## src/rtl/vga_timing_gen.sv

```systemverilog
// Parametrised VGA raster timing generator with registered pixel-fetch addressing.
// Sync and data-enable are delayed to line up with pixel data returned PIX_LAT clocks later.
module vga_timing_gen #(
  parameter int H_ACTIVE = 640,
  parameter int H_FP     = 16,
  parameter int H_SYNC   = 96,
  parameter int H_BP     = 48,
  parameter int V_ACTIVE = 480,
  parameter int V_FP     = 10,
  parameter int V_SYNC   = 2,
  parameter int V_BP     = 33,
  parameter int HS_POL   = 0,
  parameter int VS_POL   = 0,
  parameter int PIX_LAT  = 1
) (
  input  logic        vga_clk,
  input  logic        clrn,
  input  logic [1:0]  mode,
  input  logic [11:0] pixel_data,
  output logic [11:0] row_addr,
  output logic [11:0] col_addr,
  output logic        fetch_en,
  output logic [3:0]  r,
  output logic [3:0]  g,
  output logic [3:0]  b,
  output logic        hs,
  output logic        vs,
  output logic        de,
  output logic        frame_start,
  output logic        line_start
);

  localparam int H_TOTAL = H_SYNC + H_BP + H_ACTIVE + H_FP;
  localparam int V_TOTAL = V_SYNC + V_BP + V_ACTIVE + V_FP;

  localparam logic [11:0] H_SYNC_END = 12'(H_SYNC);
  localparam logic [11:0] H_START    = 12'(H_SYNC + H_BP);
  localparam logic [11:0] H_END      = 12'(H_SYNC + H_BP + H_ACTIVE);
  localparam logic [11:0] H_LAST     = 12'(H_TOTAL - 1);
  localparam logic [11:0] V_SYNC_END = 12'(V_SYNC);
  localparam logic [11:0] V_START    = 12'(V_SYNC + V_BP);
  localparam logic [11:0] V_END      = 12'(V_SYNC + V_BP + V_ACTIVE);
  localparam logic [11:0] V_LAST     = 12'(V_TOTAL - 1);
  localparam logic [12:0] BAR_DIV    = 13'(H_ACTIVE);

  localparam logic HS_ON  = 1'(HS_POL);
  localparam logic HS_OFF = ~HS_ON;
  localparam logic VS_ON  = 1'(VS_POL);
  localparam logic VS_OFF = ~VS_ON;

  typedef enum logic [1:0] {
    MODE_RGB   = 2'b00,
    MODE_MONO  = 2'b01,
    MODE_BARS  = 2'b10,
    MODE_BLANK = 2'b11
  } mode_e;

  // Control bundle that travels alongside the pixel fetch.
  typedef struct packed {
    logic       hs;
    logic       vs;
    logic       de;
    logic       fs;
    logic       ls;
    logic [2:0] bar;
  } ctl_t;

  localparam ctl_t CTL_RST = '{hs: HS_OFF, vs: VS_OFF, de: 1'b0, fs: 1'b0, ls: 1'b0, bar: 3'd0};

  logic [11:0] r_h_cnt;
  logic [11:0] r_v_cnt;
  logic [11:0] r_bar_acc;
  logic [2:0]  r_bar_idx;
  logic [11:0] r_row_addr;
  logic [11:0] r_col_addr;
  mode_e       r_mode_q;
  ctl_t        r_dly [0:PIX_LAT];
  logic [11:0] r_rgb;
  logic        r_hs;
  logic        r_vs;
  logic        r_de;
  logic        r_fs;
  logic        r_ls;

  logic        w_h_active;
  logic        w_v_active;
  logic        w_fetch;
  logic        w_line_first;
  logic [12:0] w_bar_sum;
  ctl_t        w_ctl0;
  ctl_t        w_tail;
  logic [11:0] w_rgb;

  function automatic logic [11:0] bar_colour(input logic [2:0] idx);
    logic [11:0] c;
    case (idx)
      3'd0:    c = 12'hFFF;
      3'd1:    c = 12'hFF0;
      3'd2:    c = 12'h0FF;
      3'd3:    c = 12'h0F0;
      3'd4:    c = 12'hF0F;
      3'd5:    c = 12'hF00;
      3'd6:    c = 12'h00F;
      default: c = 12'h000;
    endcase
    return c;
  endfunction

  // NOTE: sequential state uses <= so every flop samples pre-edge values regardless of block order.
  always_ff @(posedge vga_clk or negedge clrn) begin
    if (!clrn) begin
      r_h_cnt <= '0;
      r_v_cnt <= '0;
    end else if (r_h_cnt == H_LAST) begin
      r_h_cnt <= '0;
      r_v_cnt <= (r_v_cnt == V_LAST) ? 12'd0 : r_v_cnt + 12'd1;
    end else begin
      r_h_cnt <= r_h_cnt + 12'd1;
    end
  end

  assign w_h_active   = (r_h_cnt >= H_START) && (r_h_cnt < H_END);
  assign w_v_active   = (r_v_cnt >= V_START) && (r_v_cnt < V_END);
  assign w_fetch      = w_h_active && w_v_active;
  assign w_line_first = w_fetch && (r_h_cnt == H_START);

  // Bar index = col*8/H_ACTIVE tracked as a running remainder, so no divider is needed.
  assign w_bar_sum = {1'b0, r_bar_acc} + 13'd8;

  always_ff @(posedge vga_clk or negedge clrn) begin
    if (!clrn) begin
      r_bar_acc <= '0;
      r_bar_idx <= '0;
    end else if (!w_h_active) begin
      r_bar_acc <= '0;
      r_bar_idx <= '0;
    end else if (w_bar_sum >= BAR_DIV) begin
      r_bar_acc <= 12'(w_bar_sum - BAR_DIV);
      r_bar_idx <= r_bar_idx + 3'd1;
    end else begin
      r_bar_acc <= w_bar_sum[11:0];
    end
  end

  always_ff @(posedge vga_clk or negedge clrn) begin
    if (!clrn) begin
      r_row_addr <= '0;
      r_col_addr <= '0;
    end else if (w_fetch) begin
      r_col_addr <= r_h_cnt - H_START;
      r_row_addr <= r_v_cnt - V_START;
    end else begin
      r_col_addr <= '0;
      r_row_addr <= '0;
    end
  end

  assign w_ctl0 = '{
    hs:  (r_h_cnt < H_SYNC_END) ? HS_ON : HS_OFF,
    vs:  (r_v_cnt < V_SYNC_END) ? VS_ON : VS_OFF,
    de:  w_fetch,
    fs:  w_line_first && (r_v_cnt == V_START),
    ls:  w_line_first,
    bar: r_bar_idx
  };

  // NOTE: the delay line is reset like any other flop because its tail drives hs/vs/de straight to the pins.
  always_ff @(posedge vga_clk or negedge clrn) begin
    if (!clrn) begin
      for (int k = 0; k <= PIX_LAT; k++) r_dly[k] <= CTL_RST;
    end else begin
      r_dly[0] <= w_ctl0;
      for (int k = 1; k <= PIX_LAT; k++) r_dly[k] <= r_dly[k-1];
    end
  end

  assign w_tail = r_dly[PIX_LAT];

  // Sampled only at the frame origin, which is deep in blanking, so a frame never tears.
  always_ff @(posedge vga_clk or negedge clrn) begin
    if (!clrn) begin
      r_mode_q <= MODE_RGB;
    end else if ((r_h_cnt == 12'd0) && (r_v_cnt == 12'd0)) begin
      r_mode_q <= mode_e'(mode);
    end
  end

  // NOTE: w_rgb gets a default before the case so no path leaves it unassigned (no latch).
  always_comb begin
    w_rgb = 12'h000;
    if (w_tail.de) begin
      case (r_mode_q)
        MODE_RGB:  w_rgb = pixel_data;
        MODE_MONO: w_rgb = pixel_data[0] ? 12'h000 : 12'hFFF;
        MODE_BARS: w_rgb = bar_colour(w_tail.bar);
        default:   w_rgb = 12'h000;
      endcase
    end
  end

  always_ff @(posedge vga_clk or negedge clrn) begin
    if (!clrn) begin
      r_rgb <= '0;
      r_hs  <= HS_OFF;
      r_vs  <= VS_OFF;
      r_de  <= 1'b0;
      r_fs  <= 1'b0;
      r_ls  <= 1'b0;
    end else begin
      r_rgb <= w_rgb;
      r_hs  <= w_tail.hs;
      r_vs  <= w_tail.vs;
      r_de  <= w_tail.de;
      r_fs  <= w_tail.fs;
      r_ls  <= w_tail.ls;
    end
  end

  assign row_addr    = r_row_addr;
  assign col_addr    = r_col_addr;
  assign fetch_en    = r_dly[0].de;
  assign r           = r_rgb[11:8];
  assign g           = r_rgb[7:4];
  assign b           = r_rgb[3:0];
  assign hs          = r_hs;
  assign vs          = r_vs;
  assign de          = r_de;
  assign frame_start = r_fs;
  assign line_start  = r_ls;

endmodule

```

## config.mk

```make
export PLATFORM = ihp-sg13g2
export DESIGN_NAME = vga_timing_gen
export DESIGN_NICKNAME = d
export VERILOG_FILES = /design/src/rtl/vga_timing_gen.sv
export SDC_FILE = /design/constraint.sdc
export NUM_CORES = 1
export LEC_CHECK = 0
export ABC_CLOCK_PERIOD_IN_PS = 3800
export BUFFER_PORTS_ARGS = -buffer_cell sg13g2_buf_4
export CORE_ASPECT_RATIO = 2
export CORE_UTILIZATION = 35
export DETAILED_ROUTE_END_ITERATION = 12
export GPL_TIMING_DRIVEN = 0
export PLACE_DENSITY = 0.61
export RECOVER_POWER = 100
export SETUP_SLACK_MARGIN = 0.1
export SLEW_MARGIN = 5
export SYNTH_ARGS = -nofsm -noshare
export SYNTH_HDL_FRONTEND = slang
export SYNTH_SLANG_ARGS = --single-unit
```

## constraint.sdc

```tcl
create_clock -name vga_clk -period 3.8 [get_ports vga_clk]
set_clock_uncertainty 0.15 [all_clocks]
set_input_delay 0.19 -clock vga_clk [delete_from_list [all_inputs] [get_ports vga_clk]]
set_output_delay 0.19 -clock vga_clk [all_outputs]
set_load 0.05 [all_outputs]
```

==> results.sh, run 1 <==
export IMPL_tightest_slew_ns=0.359
export IMPL_synth_comb_area_leader="simple AND/OR/NAND/NOR gates"
export IMPL_synth_main_ff_cell="dfrbpq_1"
export IMPL_synth_simple_area_share=0.210
export IMPL_synthMuxAreaShare=0.00954
export IMPL_grt_pass1_vias=3300
export IMPL_row_count=54
export IMPL_port_buffers=52
export IMPL_crit_end="col_addr[9]"
export IMPL_leakage_nw=804
export IMPL_drc=0
export IMPL_wl_um=14200
export IMPL_drv_fanout=1
export IMPL_netlist_top_cells_area="dfrbpq_1, xnor2_1, nor4_1"
export IMPL_regArea_um2=4410
export IMPL_cp_max_fo=8
export IMPL_grt_usage=0.0605
export IMPL_fmax_mhz=438
export IMPL_slew_viol_final=0
export IMPL_ys_seq_area_frac=0.580
export IMPL_synth_common_cells="dfrbpq_1, inv_1, nor2_1"
export IMPL_holdCritPathClass="reg2reg"
export IMPL_crit_path_end_kind="register"
export IMPL_grt_ovfl_total=0
export IMPL_crit_type="reg2reg"
export IMPL_htreeDepth=4
export IMPL_ant_nets=0
export IMPL_finalHoldViolCount=0
export IMPL_cts_sinks=90
export IMPL_drive_above_1_share=0.0749
export IMPL_min_period_ns=2.28
export IMPL_fp_dieW_um=139
export IMPL_initial_core_util=0.359
export IMPL_synth_xor_area_frac=0.0611
export IMPL_cts_buffers=17
export IMPL_r2r_start="r_v_cnt[4]"
export IMPL_drt_wirelength_per_cell_um=27.3
export IMPL_diodes=0
export IMPL_slew_headroom=0.857
export IMPL_viasPerCell=6.40
export IMPL_syn2layout_area_growth_pct=19.6
export IMPL_crit_arrival_ns=2.28
export IMPL_synth_most_common_cell="dfrbpq_1"
export IMPL_final_cell_area_um2=9100
export IMPL_multi_input_area_um2=2650
export IMPL_vias=3333
export IMPL_yosysTopAreaCell="dfrbpq_1"
export IMPL_final_cells=521
export IMPL_power_density_nw_per_um2=246
export IMPL_startpoint="r_v_cnt[4]"
export IMPL_clock_latency_ns=0.30
export IMPL_placedInstanceArea_um2=8620
export IMPL_status="finished, violations left"
export IMPL_drt_pre_antenna_iters=4
export IMPL_period_share=0.600
export IMPL_rsz0062_at_grt="false"
export IMPL_postCtsResizedCells=0
export IMPL_first_iter_violations=231
export IMPL_die_area_um2=33900
export IMPL_syn_avg_cell_area_um2=18.7
export IMPL_place_inst=495
export IMPL_critical_path_required_ns=3.80
export IMPL_clk_pin_slew_ns=0.03
export IMPL_synth_cell_types=35
export IMPL_synth_compound_area_share=0.0739
export IMPL_cap_viol_max_count=0
export IMPL_cts_buffer_depth=2
export IMPL_gp_congestion=0.482
export IMPL_reg2reg_slack_ns=1.52
export IMPL_regToRegEndpoint="col_addr[9]"
export IMPL_violations="fanout limit"
export IMPL_cts_tree="done"
export IMPL_grt_max_degree=17
export IMPL_ys_seq_elements=90
export IMPL_die_h_um=243
export IMPL_fin_nets=533
export IMPL_start_kind="register"
export IMPL_cts_root_buf="buf_8"
export IMPL_well_tap_count=0
export IMPL_yosys_area_top_type_share=0.580
export IMPL_netlist_area_um2=7610
export IMPL_fillers=1295
export IMPL_hpwl_um=11000
export IMPL_fin_tns_setup_ns=0
export IMPL_antenna_found_initial=0
export IMPL_core_area_um2=21200
export IMPL_synthCells=407
export IMPL_final_setup_viol_count=0
export IMPL_ir_drop_v=0.00202
export IMPL_pin_count=58
export IMPL_cts_setup_buffers=0
export IMPL_worstRegToRegCells=8
export IMPL_ys_warn_count=1
export IMPL_hold_slack_ns=0.0403
export IMPL_grt_pass1_wl_um=22500
how the worst min path moves through the flow:
stage | from | end | depth (start not counted)
after floorplan | r_dly[4] | frame_start | 0
after global placement | r_dly[7] | hs | 0
after detailed placement | r_dly[6] | vs | 0
after CTS | pixel_data[3] | r_rgb[3] | 5
after global routing | pixel_data[2] | r_rgb[2] | 5
final | r_dly[9] | r_dly[1] | 0
worst max-delay path, cell delays in order, from the launching register on:
cell	delay, ns
dfrbpq_1	0.16
dlygate4sd3_1	0.38
buf_1	0.16
nor4_1	0.36
and2_1	0.18
a21oi_1	0.19
buf_1	0.17
buf_1	0.19
nor4_1	0.19
state kept, by name, indices dropped and copies added (netlist names), 3 cells and up:
| register | count |
|---|---|
| col_addr | 10 |
| r_v_cnt | 12 |
| row_addr | 9 |
| r_dly | 15 |
| r_h_cnt | 12 |
| r_bar_idx | 3 |
| r_bar_acc | 9 |
| r_rgb | 12 |
what timing repair did:
action                                 in CTS  in global routing
endpoints found under the hold margin       3                  0
hold buffers                                3                  0
setup endpoints to repair                   0                  0
power breakdown:
part | switching, mW | internal [mW] | total (mW)
registers | 0.00110 | 1.27 | 1.27
logic | 0.0268 | 0.0165 | 0.0433
clock network | 0.290 | 0.634 | 0.925
logic make-up (layout without fill, tap and decap cells):
kind of cell,after synthesis,in the layout
AO/OA/AOI/OAI,55,55
XOR/XNOR,32,32
buffers and inverters,61,171
flip-flops,90,90
multiplexers,4,4
other,1,5
AND/OR/NAND/NOR,164,164
metrics by stage:
step | util | setup slack [ns] | power, mW
floorplan | - | 2.53 | 1.30
global placement | 0.396 | 2.30 | 1.32
detailed placement | 0.407 | 2.07 | 1.32
CTS | 0.447 | 2.06 | 2.26
global route | 0.430 | 1.35 | 2.30
finish | 0.430 | 1.52 | 2.24
cell type report:
cell class	instances	area share
timing repair buffer	87	0.0836
buffer	27	0.0301
clock inverter	6	0.00359
sequential	90	0.485
inverter	34	0.0203
tie	5	0.00399
clock buffer	17	0.0824
multi-input combinational	255	0.291
cells in the final DEF (no fill, tap or decap), drive strengths merged, types with 16 or more instances in the layout:
cell type / n
buf: 125
dfrbpq: 90
nand2: 17
nand2b: 16
o21ai: 21
inv: 40
nor2: 26
nor4: 25
xnor2: 24
a21oi: 22
nor3: 24
per-layer routing:
| metal | vias to the layer above | routed length [µm] | track usage |
|---|---|---|---|
| Metal1 | 1702 | - | - |
| Metal2 | 1522 | 7830 | 0.169 |
| Metal3 | 109 | 5410 | 0.0770 |
| Metal4 | 0 | 968 | 0.00995 |
| Metal5 | - | 0 | 0 |
No activity file was read; power rests on OpenSTA's default activity.
==> inputs of run 2 (changes only) <==
- ABC_AREA: default -> 1
- ABC_CLOCK_PERIOD_IN_PS: 3800 -> 2350
- PLACE_DENSITY: 0.61 -> 0.62
- clock period: 3.8 -> 2.35 ns (I/O delays scaled with it)
==> results.sh, run 2 <==
export IMPL_rsz0062_at_grt="false"
export IMPL_pin_count=58
export IMPL_internal_power_mw=3.11
export IMPL_die_h_um=233
export IMPL_grt_pass1_wl_um=18200
export IMPL_grt_usage=0.0535
export IMPL_yosys_area_top_type_share=0.644
export IMPL_drv_fanout=1
export IMPL_fmax_mhz=518
export IMPL_pwr_share_comb=0.021
export IMPL_fp_dieW_um=134
export IMPL_postCtsResizedCells=0
export IMPL_tightest_slew_ns=0.376
export IMPL_critical_path_required_ns=2.35
export IMPL_cts_sinks=90
export IMPL_slew_viol_final=0
export IMPL_top_register="r_dly"
export IMPL_p_sw_mw=0.493
export IMPL_preCtsSetupSlack_ns=0.522
export IMPL_clockPowerShare=0.410
export IMPL_vias=2694
export IMPL_core_area_um2=19000
export IMPL_largest_reg_flops=15
export IMPL_final_cells=490
export IMPL_finalHoldViolCount=0
export IMPL_drt_pre_antenna_iters=4
export IMPL_netlist_area_um2=6840
export IMPL_initial_core_util=0.361
export IMPL_port_buffers=52
export IMPL_power_frac_seq=0.570
export IMPL_r2r_start="r_h_cnt[5]"
export IMPL_fin_ws_ns=0.421
export IMPL_power_density_nw_per_um2=426
export IMPL_grt_pass1_vias=2767
export IMPL_startpoint="r_h_cnt[5]"
export IMPL_htreeDepth=4
export IMPL_ys_seq_area_frac=0.644
export IMPL_final_setup_viol_count=0
export IMPL_cts_buffers=17
export IMPL_cts_root_buf="buf_8"
export IMPL_fin_tns_setup_ns=0
export IMPL_crit_path_end_kind="register"
export IMPL_place_inst=452
export IMPL_viasPerCell=5.50
export IMPL_wl_um=11400
export IMPL_drive_above_1_share=0.0816
export IMPL_hpwl_um=8580
export IMPL_min_period_ns=1.93
export IMPL_final_common_cell="dfrbpq_1"
export IMPL_switching_share=0.137
export IMPL_row_count=51
export IMPL_holdCritPathClass="reg2reg"
export IMPL_first_iter_violations=147
export IMPL_p_total_mw=3.60
export IMPL_period_share=0.821
export IMPL_syn_avg_cell_area_um2=18.2
export IMPL_cap_viol_max_count=0
export IMPL_final_cell_mix="dfrbpq_1, buf_1, inv_1"
export IMPL_fin_nets=502
export IMPL_drc=0
export IMPL_synth_common_cells="dfrbpq_1, nand2_1, inv_1"
export IMPL_multi_input_area_um2=1950
export IMPL_ir_drop_v=0.00460
export IMPL_slew_headroom=0.850
export IMPL_clk_pin_slew_ns=0.03
export IMPL_fillers=1139
export IMPL_syn2layout_area_growth_pct=23.4
export IMPL_leakage_nw=706
export IMPL_well_tap_count=0
export IMPL_cts_tree="done"
export IMPL_diodes=0
export IMPL_gp_congestion=0.470
export IMPL_netlist_top_cells_area="dfrbpq_1, nand2_1, nor2_1"
export IMPL_cts_buffer_depth=2
export IMPL_antenna_found_initial=0
export IMPL_post_route_util=0.445
export IMPL_clock_latency_ns=0.29
export IMPL_ys_warn_count=1
export IMPL_cp_max_fo=8
export IMPL_drt_wirelength_per_cell_um=23.2
export IMPL_die_area_um2=31200
export IMPL_synth_main_ff_cell="dfrbpq_1"
export IMPL_synth_most_common_cell="dfrbpq_1"
export IMPL_ant_nets=0
export IMPL_violations="fanout limit"
export IMPL_yosysTopAreaCell="dfrbpq_1"
export IMPL_grt_ovfl_total=0
export IMPL_grt_max_degree=17
export IMPL_crit_arrival_ns=1.93
export IMPL_status="finished, violations left"
export IMPL_regArea_um2=4410
export IMPL_synth_cell_types=27
export IMPL_crit_type="reg2reg"
export IMPL_ys_seq_elements=90
export IMPL_hold_start="r_dly[6]"
export IMPL_synthCells=377
export IMPL_start_kind="register"
run 2: timing repair:
action | 4_1_cts | 5_1_grt
endpoints found under the hold margin | 15 | 0
hold buffers | 15 | 0
setup buffers | 0 | 0
run 2: path summary, 6_finish.rpt:
kind	end	slack [ns]	cells after the start
setup / recovery	row_addr[7]	0.42	11
hold / removal	vs	0.04	0
setup reg to reg	row_addr[7]	0.42	11
hold reg to reg	vs	0.04	0
max in group asynchronous	r_dly[14]	0.90	6
min in group asynchronous	r_h_cnt[9]	0.43	3
run 2: layout make-up:
type | count | share of cell area
Sequential cell | 90 | 0.522
Multi-Input combinational cell | 220 | 0.231
Timing Repair Buffer | 86 | 0.102
Clock buffer | 17 | 0.0887
Inverter | 55 | 0.0361
Buffer | 11 | 0.0116
Tie cell | 5 | 0.00430
Clock inverter | 6 | 0.00387
run 2: critical path, stage by stage, from the launching register on:
cell,delay [ns]
dfrbpq_1,0.23
inv_1,0.07
nand3_1,0.14
nor2_2,0.14
o21ai_1,0.08
nor2_1,0.30
nand2_1,0.11
or2_1,0.11
buf_2,0.10
buf_8,0.08
buf_1,0.16
a21oi_1,0.12
run 2: cell families (layout without fill, tap and decap cells):
logic type / after synthesis / after routing / synth area share
simple gates: 159 / 159 / 0.194
flops: 90 / 90 / 0.644
mux: 1 / 1 / 0.00265
other cells: 1 / 5 / 0.00106
xor+xnor: 20 / 20 / 0.0424
compound gates: 40 / 40 / 0.0530
buf+inv: 66 / 175 / 0.0623
run 2: power by group through the flow:
stage	Clock [mW]	Combinational, mW	Sequential [mW]
6_report	1.48	0.0740	2.05
5_1_grt	1.56	0.0815	2.05
4_1_cts	1.50	0.0755	2.05
3_5_place_dp	0	0.0591	2.07
3_3_place_gp	0	0.0515	2.07
2_1_floorplan	0	0.0165	2.07
run 2: layer usage:
layer	share of wire	wire, µm	GRT usage	vias up
Metal1	-	-	-	1496
Metal2	0.59	6740	0.151	1162
Metal3	0.38	4370	0.0698	36
Metal4	0.023	262	0.00176	0
Metal5	0	0	0	-
run 2: stage by stage:
step | hold slack, ns | instance area [µm²]
after CTS | 0.0384 | 8790
after global routing | 0.0345 | 8450
after global placement | 0.0339 | 7630
final | 0.0403 | 8450
after detailed placement | 0.0342 | 7770
after floorplan | 0.0336 | 6870
==> inputs of run 3 (changes only) <==
- ABC_AREA: 1 -> 0
- ABC_CLOCK_PERIOD_IN_PS: 2350 -> 1940
- PLACE_DENSITY: 0.62 -> 0.61
- clock period: 2.35 -> 1.94 ns (I/O delays scaled with it)
==> results.sh, run 3 (synthesis gave the netlist of run 1 again) <==
export IMPL_drc=0
export IMPL_drv_fanout=1
export IMPL_clock_latency_ns=0.30
export IMPL_cts_tree="done"
export IMPL_fmax_mhz=579
export IMPL_slew_headroom=0.862
export IMPL_slew_viol_final=0
export IMPL_holdCritPathClass="reg2reg"
export IMPL_well_tap_count=0
export IMPL_cts_buffer_depth=2
export IMPL_clk_pin_slew_ns=0.03
export IMPL_cts_root_buf="buf_8"
export IMPL_antenna_found_initial=0
export IMPL_drive_above_1_share=0.0843
export IMPL_fin_tns_setup_ns=0
export IMPL_critPathMaxStageDelay_ns=0.23
export IMPL_finalHoldViolCount=0
export IMPL_htreeDepth=4
export IMPL_diodes=0
export IMPL_grt_ovfl_total=0
export IMPL_viasPerCell=6.38
export IMPL_core_area_um2=21200
export IMPL_ant_nets=0
export IMPL_port_buffers=52
export IMPL_worstRegToRegCells=8
export IMPL_wl_metal2_um=7940
export IMPL_first_iter_violations=255
export IMPL_post_route_util=0.441
export IMPL_crit_path_end_kind="register"
export IMPL_r2r_start="r_h_cnt[6]"
export IMPL_drt_wirelength_per_cell_um=27.2
export IMPL_hold_slack_ns=0.0402
export IMPL_gp_congestion=0.482
export IMPL_cap_viol_max_count=0
export IMPL_crit_arrival_ns=1.72
export IMPL_hpwl_um=11000
export IMPL_regToRegEndpoint="col_addr[4]"
export IMPL_grt_usage=0.0613
export IMPL_crit_type="reg2reg"
export IMPL_pin_count=58
export IMPL_fin_nets=546
export IMPL_ir_drop_v=0.00597
export IMPL_reg2reg_slack_ns=0.21
export IMPL_drt_pre_antenna_iters=4
export IMPL_fillers=1273
export IMPL_final_setup_viol_count=0
export IMPL_rsz0062_at_grt="false"
export IMPL_wl_um=14500
export IMPL_status="finished, violations left"
export IMPL_syn2layout_area_growth_pct=22.7
export IMPL_die_area_um2=33900
export IMPL_critPathSlowestCell="or4_1"
export IMPL_tightest_slew_ns=0.347
export IMPL_min_period_ns=1.73
export IMPL_final_cell_mix="buf_1, dfrbpq_1, inv_1"
export IMPL_cts_buffers=17
export IMPL_grt_max_degree=17
export IMPL_leakage_nw=796
export IMPL_placedInstanceArea_um2=8620
export IMPL_grt_pass1_wl_um=22800
export IMPL_violations="fanout limit"
export IMPL_largest_reg_flops=15
export IMPL_period_share=0.890
export IMPL_crit_end="col_addr[4]"
export IMPL_row_count=54
export IMPL_power_density_nw_per_um2=472
export IMPL_cts_sinks=90
export IMPL_fp_dieW_um=139
export IMPL_top_register="r_dly"
export IMPL_critical_path_required_ns=1.93
export IMPL_cp_common_cell="buf_1"
export IMPL_grt_pass1_vias=3343
export IMPL_final_cell_area_um2=9330
export IMPL_start_kind="register"
export IMPL_route_metal3_wl_um=5490
export IMPL_vias=3407
export IMPL_cp_max_fo=8
export IMPL_initial_core_util=0.359
export IMPL_startpoint="r_h_cnt[6]"
export IMPL_crit_chain="buf_4, buf_1, or4_1, a21oi_1, nand2_2, buf_1, buf_1, nor4_1"
export IMPL_die_h_um=243
export IMPL_routed_wl_metal4_um=1110
-- run 3: changes by cell type in the layout (fill, tap and decap cells not counted), sizes merged, moves of 8 or more --
cell,delta
and4,+8
buf,+32
inv,-21
nand2,-41
nand2b,+15
nor2,-20
nor4,+23
o21ai,+10
-- run 3: cell type report --
class	count	area, µm²	area share
Tie cell	5	36.3	0.00389
Sequential cell	90	4410	0.472
Timing Repair Buffer	100	954	0.102
Buffer	27	296	0.0317
Clock buffer	17	749	0.0803
Multi-Input combinational cell	255	2670	0.286
Clock inverter	6	32.7	0.00350
Inverter	34	185	0.0198
-- run 3: power breakdown --
part,internal [mW],switching [mW]
logic,0.0441,0.0549
clock network,1.24,0.572
registers,2.48,0.00221
total,3.77,0.629
-- run 3: worst max-delay path: cells and delay by family, from the launching register on --
kind / cells / cell delay (ns)
flops: 1 / 0.17
compound gates: 1 / 0.12
buf+inv: 4 / 0.53
simple gates: 3 / 0.59
-- run 3: what timing repair did --
item,in CTS,in global routing
hold buffers,14,0
setup endpoints to repair,0,7
resized for setup,0,0
setup buffers,0,2
hold endpoints to repair,14,0
-- run 3: worst min path at each step --
stage	startpoint	endpoint	slack [ns]	depth (start not counted)
finish	r_dly[9]	r_dly[1]	0.04	0
global placement	r_dly[7]	hs	0.03	0
CTS	clrn	r_bar_acc[9]	0.03	2
floorplan	r_dly[4]	frame_start	0.03	0
detailed placement	r_dly[6]	vs	0.03	0
global route	r_dly[8]	r_dly[0]	0.03	0
-- run 3: per-stage QoR --
stage          setup slack [ns]  instances  power [mW]
2_1_floorplan             0.674        411        2.54
3_3_place_gp              0.443        463        2.58
3_5_place_dp              0.212        495        2.59
4_1_cts                   0.197        532        4.43
5_1_grt                  0.0627        534        4.51
6_report                  0.214        534        4.40
-- run 3: per-layer routing --
metal | vias up | track usage | share of wire
Metal1 | 1723 | - | -
Metal4 | 0 | 0.00995 | 0.076
Metal5 | - | 0 | 0
Metal2 | 1569 | 0.172 | 0.55
Metal3 | 115 | 0.0775 | 0.38
